==> config.mk <==
export PLATFORM = ihp-sg13g2
export DESIGN_NAME = mux9_rr_arbiter
export DESIGN_NICKNAME = d
export VERILOG_FILES = /design/src/rtl/mux9_rr_arbiter_pkg.sv /design/src/rtl/mux9_rr_arbiter_rr_pick9.sv /design/src/rtl/mux9_rr_arbiter.sv
export SDC_FILE = /design/constraint.sdc
export NUM_CORES = 1
export LEC_CHECK = 0
export ABC_CLOCK_PERIOD_IN_PS = 2900
export BUFFER_PORTS_ARGS = -buffer_cell sg13g2_buf_2
export CORE_MARGIN = 20
export CORE_UTILIZATION = 40
export CTS_BUF_LIST = sg13g2_buf_2 sg13g2_buf_4 sg13g2_buf_8
export DETAILED_ROUTE_END_ITERATION = 10
export SYNTH_ARGS = -nofsm -noshare
export SYNTH_HDL_FRONTEND = slang
export SYNTH_HIERARCHICAL = 1
export SYNTH_SLANG_ARGS = --single-unit
==> constraint.sdc <==
create_clock -name clk -period 2.9 [get_ports clk]
set_clock_uncertainty 0.1 [all_clocks]
set_input_delay 0.29 -clock clk [delete_from_list [all_inputs] [get_ports clk]]
set_output_delay 0.29 -clock clk [all_outputs]
set_load 0.005 [all_outputs]
==> src/rtl/mux9_rr_arbiter_pkg.sv <==
// Shared constants and state encoding for the 9-way round-robin mux arbiter.
// No logic; latency n/a.
// Backpressure n/a.
package mux9_rr_arbiter_pkg;

    localparam int N_REQ = 9;
    localparam int SEL_W = 4;

    // Pointer starts at the last requester so requester 0 wins the first pick
    localparam logic [SEL_W-1:0] PTR_RST = 4'd8;

    typedef enum logic {
        IDLE  = 1'b0,
        GRANT = 1'b1
    } state_t;

endpackage

==> src/rtl/mux9_rr_arbiter_rr_pick9.sv <==
// Round-robin picker: first eligible bit after ptr, wrapping 8->0, ptr itself last.
// Latency: purely combinational.
// Backpressure: none; the caller gates the eligible vector.
module rr_pick9
    import mux9_rr_arbiter_pkg::*;
(
    input  logic [N_REQ-1:0] elig,
    input  logic [SEL_W-1:0] ptr,
    output logic             found,
    output logic [SEL_W-1:0] idx,
    output logic [N_REQ-1:0] onehot
);

    logic [SEL_W-1:0] cand;

    always_comb begin
        found = 1'b0;
        idx   = '0;
        cand  = ptr;
        for (int i = 0; i < N_REQ; i++) begin
            cand = (cand == SEL_W'(N_REQ - 1)) ? '0 : cand + 1'b1;
            if (elig[cand] && !found) begin
                found = 1'b1;
                idx   = cand;
            end
        end
        onehot = found ? (N_REQ'(1) << idx) : '0;
    end

endmodule

==> src/rtl/mux9_rr_arbiter.sv <==
// Round-robin arbiter driving a registered 9:1 mux select and one-hot grant.
// Latency: 1 cycle from eligible request to out_valid; ack is combinational.
// Backpressure: grant holds while out_ready is low; a dropped request ends the grant.
module mux9_rr_arbiter
    import mux9_rr_arbiter_pkg::*;
(
    input  logic             clk,
    input  logic             reset_n,
    input  logic [N_REQ-1:0] req,
    input  logic [N_REQ-1:0] req_mask,
    input  logic             out_ready,
    output logic [SEL_W-1:0] sel,
    output logic [N_REQ-1:0] grant,
    output logic             out_valid,
    output logic [N_REQ-1:0] ack,
    output logic             err_drop,
    output logic             busy
);

    state_t           state, state_nxt;
    logic [SEL_W-1:0] ptr, ptr_nxt, sel_nxt;
    logic [N_REQ-1:0] grant_nxt;
    logic             err_nxt;

    logic [N_REQ-1:0] elig_all, pick_elig, pick_onehot;
    logic [SEL_W-1:0] pick_ptr, pick_idx;
    logic             pick_found;
    logic             req_sel, xfer, drop;

    assign elig_all  = req & req_mask;
    assign req_sel   = req[sel];
    assign out_valid = (state == GRANT);
    assign busy      = out_valid;
    assign xfer      = out_valid & out_ready & req_sel;
    assign drop      = out_valid & ~req_sel;
    assign ack       = xfer ? grant : '0;

    // On a transfer the winner is excluded and the search restarts just past it
    assign pick_elig = xfer ? (elig_all & ~grant) : elig_all;
    assign pick_ptr  = xfer ? sel : ptr;

    rr_pick9 u_pick (
        .elig   (pick_elig),
        .ptr    (pick_ptr),
        .found  (pick_found),
        .idx    (pick_idx),
        .onehot (pick_onehot)
    );

    always_comb begin
        state_nxt = state;
        ptr_nxt   = ptr;
        sel_nxt   = sel;
        grant_nxt = grant;
        err_nxt   = err_drop;
        case (state)
            IDLE: begin
                if (pick_found) begin
                    state_nxt = GRANT;
                    sel_nxt   = pick_idx;
                    grant_nxt = pick_onehot;
                end
            end
            GRANT: begin
                if (xfer) begin
                    ptr_nxt = sel;
                    if (pick_found) begin
                        sel_nxt   = pick_idx;
                        grant_nxt = pick_onehot;
                    end else begin
                        state_nxt = IDLE;
                        grant_nxt = '0;
                    end
                end else if (drop) begin
                    state_nxt = IDLE;
                    grant_nxt = '0;
                    err_nxt   = 1'b1;
                end
            end
            default: begin
                state_nxt = IDLE;
                grant_nxt = '0;
            end
        endcase
    end

    always_ff @(posedge clk or negedge reset_n) begin
        if (!reset_n) begin
            state    <= IDLE;
            ptr      <= PTR_RST;
            sel      <= '0;
            grant    <= '0;
            err_drop <= 1'b0;
        end else begin
            state    <= state_nxt;
            ptr      <= ptr_nxt;
            sel      <= sel_nxt;
            grant    <= grant_nxt;
            err_drop <= err_nxt;
        end
    end

endmodule

==> results_dict.tcl, run 1 <==
set metrics [dict create \
    outcome "finished, violations left" \
    violations "negative setup slack" \
    area_growth_pct 40.0 \
    n_antenna_cell 0 \
    worst_slack_ps -458 \
    firstDrtPassIters 4 \
    layout.cells.non_filler 909 \
    cts-root-buf "buf_4" \
    worst_pin_slew_ps 249 \
    core-area_sq_um 16200 \
    fp.dieH_um 170 \
    antenna_found_initial 0 \
    slowest_delay_ps 250 \
    ys_ff_latch 19 \
    htree_levels 2 \
    rsz0062_at_grt "yes" \
    final-hold-violation-count 0 \
    drive_gt1_frac 0.210 \
    synth_ff_type "dfrbpq_1" \
    synth_top_area_frac 0.138 \
    hpwl_mm 18.7 \
    drc 0 \
    drt-vias-per-instance 6.47 \
    synthTopCellsByCount "67 x o21ai_1, 51 x nand2_1, 43 x a21oi_1, 43 x nor2_1, 32 x nand4_1" \
    num_rows 33 \
    slew_viol_final 0 \
    synth.net_count 600 \
    setup_viol 14 \
    start_kind "register" \
    post_drt_wl_per_cell_um 25.4 \
    postRouteAntennaNets 0 \
    grt_pass1_vias 5508 \
    syn_area_per_cell_sq_um 11.7 \
    timing.fmax_mhz 298 \
    synth-seq-area-share 0.138 \
    grt_first_pass_wirelength_mm 35.4 \
    fp.dieArea_sq_um 28900 \
    cts_buffers 5 \
    finalCritPeriodShare 1.16 \
    arrival_ps 3320 \
    crit_type "reg -> reg" \
    cap_violations 0 \
    relSlewSlack 0.901 \
    yosysUniqueCellTypes 44 \
    clk_latency_ps 190 \
    endpoint_kind "register" \
    drv_fanout 0 \
    clkTransAtPathRegs_ps 40 \
    drt-total-wl_mm 23.1 \
    cp_cell_sequence "mux2_2 > o21ai_1 > or4_2 > a21oi_2 > o21ai_1 > buf_2 > buf_2 > nand2b_1 > o21ai_1 > a221oi_1 > a221oi_1 > buf_2 > nor4_1 > mux2_1 > a221oi_1 > or3_1 > and4_2 > inv_8 > buf_2 > nor3_2 > nand4_1 > nand4_1" \
    start_util 0.418 \
    place.gp.congestion 0.597 \
    syn-instance-count 579 \
    fp.dieW_um 170 \
    ys_warn_count 4 \
    grt_max_degree 9 \
    synth_area_sq_um 6750 \
    route.metal3.wl_mm 10.3 \
    reg2reg_slack_ps -460 \
    grt_usage 0.106 \
    n_tap_cell 0 \
    yosysMostFrequentCell "o21ai_1" \
    wl_metal2_mm 10.2 \
    cts_tree "built" \
    grt_overflow_total 0 \
    critical_path.max_fanout 7 \
    hp-class "reg -> reg" \
    vias 5884 \
    nets 931 \
    slowest_stage "dfrbpq_2" \
    wl_metal4_mm 2.45 \
    portBuffers 45 \
    cts_sinks 19 \
    clockBufferDepth 2 \
    cp.required_ps 2860 \
    place_inst 860 \
    period_minus_slack_ps 3360 \
    critPathMostFrequentCell "buf_2" \
    synth_area_leader_cell "dfrbpq_1" \
    drt-initial-drc-count 503 \
    cts-hold-fix-buffers 0 \
    yosys-top-cells-area "dfrbpq_1 14%, o21ai_1 9.0%, a21oi_1 5.8%" \
    io_pins 46 \
]
through the flow:
step                      hold slack, ps  area, sq um  TNS [ps]  worst slack [ps]   util
after floorplan                      170         6830     -1710              -171      -
after global placement               178         8900     -5690              -484  0.550
after detailed placement             179         8900     -6250              -509  0.550
after CTS                            191         9230     -4240              -348  0.571
after global routing                 203         9450     -7760              -626  0.585
final                                189         9450     -5540              -458  0.585
critical path: cells and delay by family (launching register included):
family	cells	cell delay, ps
flops	1	250
mux	2	330
buf+inv	5	550
compound gates	7	1000
simple gates	8	980
sequential cells by signal, indices dropped and copies added, names as in the netlist:
| register | count |
|---|---|
| grant | 9 |
| ptr | 4 |
| sel | 4 |
| busy | 1 |
| err_drop | 1 |
worst paths after layout:
path / endpoint / cells past startpoint / start
worst max-delay path: grant[6] / 22 / sel[2]
worst min-delay path: err_drop / 1 / err_drop
worst max register to register: grant[6] / 22 / sel[2]
worst min register to register: err_drop / 1 / err_drop
max in group asynchronous: sel[2] / 2 / reset_n
min in group asynchronous: grant[1] / 1 / reset_n
what timing repair did:
action / 4_1_cts / 5_1_grt
endpoints found under the setup margin: 14 / 14
gates cloned: 0 / 0
setup buffers: 23 / 21
pin swaps: 34 / 37
gates resized for setup: 24 / 17
layer usage:
layer   up-vias  track usage  part of all wire
Metal1     2755            -                 -
Metal4       15      0.00877              0.11
Metal2     2684        0.254              0.44
Metal5        -            0            0.0056
Metal3      430        0.170              0.45
kinds of logic after synthesis:
| logic type | count (synthesis) | share of synthesized area |
|---|---|---|
| mux | 17 | 0.0462 |
| flops | 19 | 0.138 |
| simple gates | 288 | 0.406 |
| compound gates | 166 | 0.253 |
| buf+inv | 85 | 0.148 |
| xor+xnor | 4 | 0.00860 |
cell type report:
type	instances	area, sq um
Clock buffer	5	72.6
Clock inverter	1	5.44
Fill cell	967	6710
Inverter	21	142
Multi-Input combinational cell	475	4920
Sequential cell	19	933
Timing Repair Buffer	388	3380
cell usage in the layout (no fill, tap or decap), drive strengths merged:
cell type	Yosys	layout
buf	64	393
o21ai	67	67
nand2	54	54
nor2	46	46
a21oi	44	44
nand4	32	32
nor3	30	30
nand3	24	24
inv	21	22
and2	22	22
a21o	19	19
dfrbpq	19	19
nor2b	19	19
a22oi	18	18
a221oi	18	18
nand2b	18	18
mux2	17	17
or2	12	12
nor4	10	10
or3	6	6
nand3b	5	5
and4	5	5
and3	4	4
xnor2	3	3
or4	1	1
xor2	1	1
Power of run 1 is left out: the tool's default activity adds up to more than one toggle a clock period on the data nets, which glitch-free logic cannot reach.
==> inputs of run 2 (changes only) <==
--- a/config.mk
+++ b/config.mk
@@ -5,6 +5,7 @@
 export SDC_FILE = /design/constraint.sdc
 export NUM_CORES = 1
 export LEC_CHECK = 0
+export ABC_AREA = 1
 export ABC_CLOCK_PERIOD_IN_PS = 2900
 export BUFFER_PORTS_ARGS = -buffer_cell sg13g2_buf_2
 export CORE_MARGIN = 20
==> run 2 against run 1 <==
- the run still ends with negative setup slack unresolved
- design area is 9.8% lower
- first-iteration DRC count is 8.9% lower
- final cell count is 1.8% higher
- clock-buffer cell count is 2 higher
- setup slack worse by 270 ps
- critical path type unchanged
==> results_dict.tcl, run 2 <==
set metrics [dict create \
    finalHoldWorstSlack_ps 197 \
    syn-instance-count 568 \
    n_fill_cell 716 \
    synth_top_area_frac 0.221 \
    routed.top_layer "Metal5" \
    grt_max_degree 9 \
    firstDrtPassIters 5 \
    grt_overflow_total 0 \
    nets 945 \
    rsz0062_at_grt "yes" \
    timing.fmax_mhz 276 \
    final-hold-violation-count 0 \
    cts-root-buf "buf_4" \
    n_tap_cell 0 \
    clkTransAtPathRegs_ps 40 \
    relSlewSlack 0.862 \
    slew_viol_final 0 \
    area_growth_pct 60.0 \
    worst_slack_ps -729 \
    grt_first_pass_wirelength_mm 30.3 \
    syn_area_per_cell_sq_um 9.39 \
    largest_reg_flops 9 \
    fp.dieH_um 155 \
    vias 5256 \
    place_area_sq_um 7420 \
    fin_area_sq_um 8530 \
    num_rows 29 \
    crit_type "reg -> reg" \
    cts-hold-fix-buffers 0 \
    synth-seq-area-share 0.175 \
    ys_warn_count 4 \
    antenna_found_initial 0 \
    setup_viol 14 \
    drive_gt1_frac 0.229 \
    drt-initial-drc-count 458 \
    grt_usage 0.109 \
    clockBufferDepth 2 \
    period_minus_slack_ps 3630 \
    synth.net_count 589 \
    synthTopCellsByCount "162 x nand2_1, 106 x nand3_1, 81 x inv_1" \
    route.metal3.wl_mm 7.12 \
    arrival_ps 3600 \
    slowest_stage "dfrbpq_2" \
    drt-total-wl_mm 19.3 \
    registers.top_by_ff_count "grant" \
    worst_pin_slew_ps 346 \
    fp.dieW_um 155 \
    worstRegToRegCells 37 \
    reg2reg_slack_ps -730 \
    place.gp.congestion 0.554 \
    r2r-end "grant[1]" \
    hpwl_mm 13.6 \
    drt-vias-per-instance 5.68 \
    cts_sinks 19 \
    core-area_sq_um 12600 \
    largestRegisters "grant: 9 flops, ptr: 4 flops, sel: 4 flops" \
    wl_metal4_mm 2.63 \
    grt_pass1_vias 4767 \
    critPathMostFrequentCell "nand2_2" \
    r2r_start "sel[2]" \
    yosysMostFrequentCell "nand2_1" \
    synth_area_leader_cell "nand2_1" \
    ys_ff_latch 19 \
    yosysUniqueCellTypes 25 \
    cts_buffers 5 \
    synth_ff_type "dfrbpq_1" \
    hp-class "in -> async" \
    io_pins 46 \
    fp.dieArea_sq_um 24200 \
    cts_tree "built" \
    slowest_delay_ps 260 \
    violations "negative setup slack" \
    finalCritPeriodShare 1.25 \
    yosys-top-cells-area "nand2_1 22%, nand3_1 18%, dfrbpq_1 17%" \
    critical_path.max_fanout 7 \
    cap_violations 0 \
    endpoint_kind "register" \
    postRouteAntennaNets 0 \
    clk_latency_ps 190 \
    layout_commonest_cell "buf_1" \
    drc 0 \
    htree_levels 2 \
    start_util 0.422 \
    start_kind "register" \
    wl_metal2_mm 9.57 \
    portBuffers 45 \
    cp.required_ps 2870 \
    drv_fanout 0 \
    outcome "finished, violations left" \
    final_cell_mix "274 x buf_1, 126 x nand2_1, 106 x nand3_1" \
    n_antenna_cell 0 \
    synth_area_sq_um 5330 \
    post_drt_wl_per_cell_um 20.9 \
]
==> run 2: cell count changes after synthesis, moves of 16 or more <==
cell and delta:
inv_1 +64, a221oi_1 -18, a21o_1 -19, a21oi_1 -18, a22oi_1 -16, nand2_2 +18
nand4_1 -29, and2_1 -20, o21ai_1 -52, nand2_1 +111, nand3_1 +82
==> run 2: worst max path at each step <==
| stage | depth (start not counted) | to | start |
|---|---|---|---|
| floorplan | 32 | grant[0] | req[0] |
| global placement | 37 | grant[3] | req[3] |
| detailed placement | 39 | grant[3] | req[3] |
| CTS | 37 | grant[4] | sel[2] |
| global route | 38 | grant[1] | sel[2] |
| finish | 37 | grant[1] | sel[2] |
==> run 2: cells by family (layout without fill, tap and decap cells) <==
group                  Yosys count  in the layout  synth area share
AND/OR/NAND/NOR                410            410             0.640
flip-flops                      19             19             0.175
buffers and inverters           97            454             0.113
AO/OA/AOI/OAI                   42             42            0.0721
==> run 2: area by class of cell <==
cell class                 instances  area (sq um)  area share
multi-input combinational        452          4060       0.476
timing repair buffer             361          2920       0.342
sequential                        19           934       0.110
inverter                          85           523      0.0613
clock buffer                       7          90.7      0.0106
clock inverter                     1          5.44    0.000638
==> run 2: per-layer routing <==
layer   track usage  up-vias
Metal3        0.143      378
Metal5            0        -
Metal2        0.295     2349
Metal4       0.0191        4
Metal1            -     2525
==> run 2: worst max-delay path: cells and delay by family (launching register included) <==
family	cells	cell delay, ps
and+or+nand+nor	27	2190
buffers and inverters	8	810
AOI/OAI and AO/OA	2	160
DFF	1	260
==> run 2: stage by stage <==
stage	util	setup TNS [ps]	instances	setup slack (ps)
after floorplan	-	-2980	568	-308
after global placement	0.588	-5690	820	-510
after detailed placement	0.588	-7030	820	-610
after CTS	0.667	-5130	926	-421
after global routing	0.675	-13030	925	-1010
final	0.675	-9000	925	-729
==> run 2: what timing repair did <==
item,CTS,global route
gates resized for setup,46,31
setup buffers,113,20
endpoints found under the setup margin,14,15
pin swaps,24,27
Power of run 2 is left out for the same reason.
==> inputs of run 3 (changes only) <==
--- a/config.mk
+++ b/config.mk
@@ -12,6 +12,7 @@
 export CORE_UTILIZATION = 40
 export CTS_BUF_LIST = sg13g2_buf_2 sg13g2_buf_4 sg13g2_buf_8
 export DETAILED_ROUTE_END_ITERATION = 10
+export PLACE_DENSITY = 0.68
 export SYNTH_ARGS = -nofsm -noshare
 export SYNTH_HDL_FRONTEND = slang
 export SYNTH_HIERARCHICAL = 1
==> run 3 against run 2 <==
- the flow still finishes with violations (negative setup slack)
- design area is 3.0% lower
- final cell count decreased by 3.6%
- register-to-register slack improved by 140 ps
- global-route usage shrank 1.6 points
- flip-flop and latch count did not move
- hold slack hardly changed
- non-clock buffer count fell by 33
- wire length shrank 9.1%
- via count down 6.8%
- die area unchanged
- first-iteration DRC count grew 2.6%
- critical endpoint is now grant[5]
==> results_dict.tcl, run 3 (synthesized netlist as in run 2, its figures left out) <==
set metrics [dict create \
    outcome "finished, violations left" \
    violations "negative setup slack" \
    area_growth_pct 55.2 \
    start_kind "register" \
    io_pins 46 \
    hp-class "reg -> reg" \
    drive_gt1_frac 0.242 \
    registers.top_by_ff_count "grant" \
    final_cell_mix "241 x buf_1, 128 x nand2_1, 106 x nand3_1" \
    nets 912 \
    htree_levels 2 \
    postRouteAntennaNets 0 \
    endpoint_kind "register" \
    grt_max_degree 9 \
    setup_viol 14 \
    route.metal3.wl_mm 6.93 \
    drt-vias-per-instance 5.49 \
    n_tap_cell 0 \
    fp.dieH_um 155 \
    core-area_sq_um 12600 \
    reg2reg_slack_ps -590 \
    critPathMostFrequentCell "nand2_2" \
    finalHoldWorstSlack_ps 197 \
    grt_usage 0.0934 \
    largestRegisters "grant: 9 flops, ptr: 4 flops, sel: 4 flops" \
    cts-hold-fix-buffers 0 \
    post_drt_wl_per_cell_um 19.7 \
    clockBufferDepth 2 \
    place_area_sq_um 7400 \
    cap_violations 0 \
    largest_reg_flops 9 \
    r2r_start "sel[2]" \
    final-hold-violation-count 0 \
    slowest_stage "dfrbpq_2" \
    worstRegToRegCells 40 \
    hold_depth 1 \
    finalCritPeriodShare 1.20 \
    cts_sinks 19 \
    cp.required_ps 2870 \
    wl_metal2_mm 8.88 \
    firstDrtPassIters 6 \
    worst_slack_ps -591 \
    wl_metal4_mm 1.74 \
    layout_commonest_cell "buf_1" \
    timing.fmax_mhz 286 \
    portBuffers 45 \
    start_util 0.422 \
    grt_first_pass_wirelength_mm 26.7 \
    cts_buffers 5 \
    fp.dieW_um 155 \
    n_fill_cell 729 \
    drc 0 \
    critical_path.max_fanout 7 \
    clkTransAtPathRegs_ps 40 \
    crit_type "reg -> reg" \
    place_inst 822 \
    layout.cells.non_filler 892 \
    n_antenna_cell 0 \
    hpwl_mm 13.6 \
    fp.dieArea_sq_um 24200 \
    rsz0062_at_grt "yes" \
    min_to "err_drop" \
    antenna_found_initial 0 \
    fin_area_sq_um 8270 \
    cts-root-buf "buf_4" \
    hold_start "err_drop" \
    slowest_delay_ps 250 \
    grt_pass1_vias 4495 \
    arrival_ps 3460 \
    grt_overflow_total 0 \
    worst_pin_slew_ps 241 \
    num_rows 29 \
    final_util 0.655 \
    vias 4898 \
    drt-initial-drc-count 470 \
    cts_tree "built" \
    period_minus_slack_ps 3490 \
    r2r-end "grant[5]" \
    relSlewSlack 0.904 \
    drt-total-wl_mm 17.6 \
    place.gp.congestion 0.557 \
    slew_viol_final 0 \
    drv_fanout 0 \
    clk_latency_ps 190 \
]
==> run 3: cell types whose count changed in the layout (fill, tap and decap cells not counted), sizes merged <==
cell,previous run,this run
buf,368,335
==> run 3: critical path, delay by kind of cell, from the launching register on <==
kind / cells / cell delay, ps
AND/OR/NAND/NOR: 26 / 1940
buffers and inverters: 12 / 970
AO/OA/AOI/OAI: 2 / 130
flip-flops: 1 / 250
==> run 3: how the worst max path moves through the flow <==
stage                       from  endpoint  slack, ps  depth (start not counted)
after global routing      sel[2]  grant[5]       -810                         36
after detailed placement  req[3]  grant[4]       -540                         39
final                     sel[2]  grant[5]       -590                         40
after floorplan           req[0]  grant[0]       -310                         32
after CTS                 sel[2]  grant[5]       -350                         36
after global placement    req[0]  grant[0]       -450                         39
==> run 3: metrics by stage <==
stage	setup WS, ps	TNS, ps
2_1_floorplan	-308	-2980
3_3_place_gp	-454	-5230
3_5_place_dp	-536	-6770
4_1_cts	-355	-4160
5_1_grt	-813	-10350
6_report	-591	-7250
==> run 3: cell type report <==
| cell class | count | area, sq um | area share |
|---|---|---|---|
| Sequential cell | 19 | 934 | 0.113 |
| Multi-Input combinational cell | 452 | 4080 | 0.493 |
| Timing Repair Buffer | 328 | 2640 | 0.320 |
| Inverter | 85 | 523 | 0.0632 |
| Clock buffer | 7 | 90.7 | 0.0110 |
| Clock inverter | 1 | 5.44 | 0.000658 |
==> run 3: repair_timing <==
item,in CTS,in global routing
endpoints found under the setup margin,14,14
resized for setup,33,51
setup buffers,39,24
pin swaps,21,33
hold endpoints to repair,0,0
==> run 3: layer usage <==
metal	global-route usage	vias to the layer above	part of all wire
Metal1	-	2452	-
Metal2	0.245	2143	0.51
Metal3	0.137	299	0.39
Metal4	0.00478	4	0.099
Metal5	0	-	0.0016
Power of run 3 is left out for the same reason.
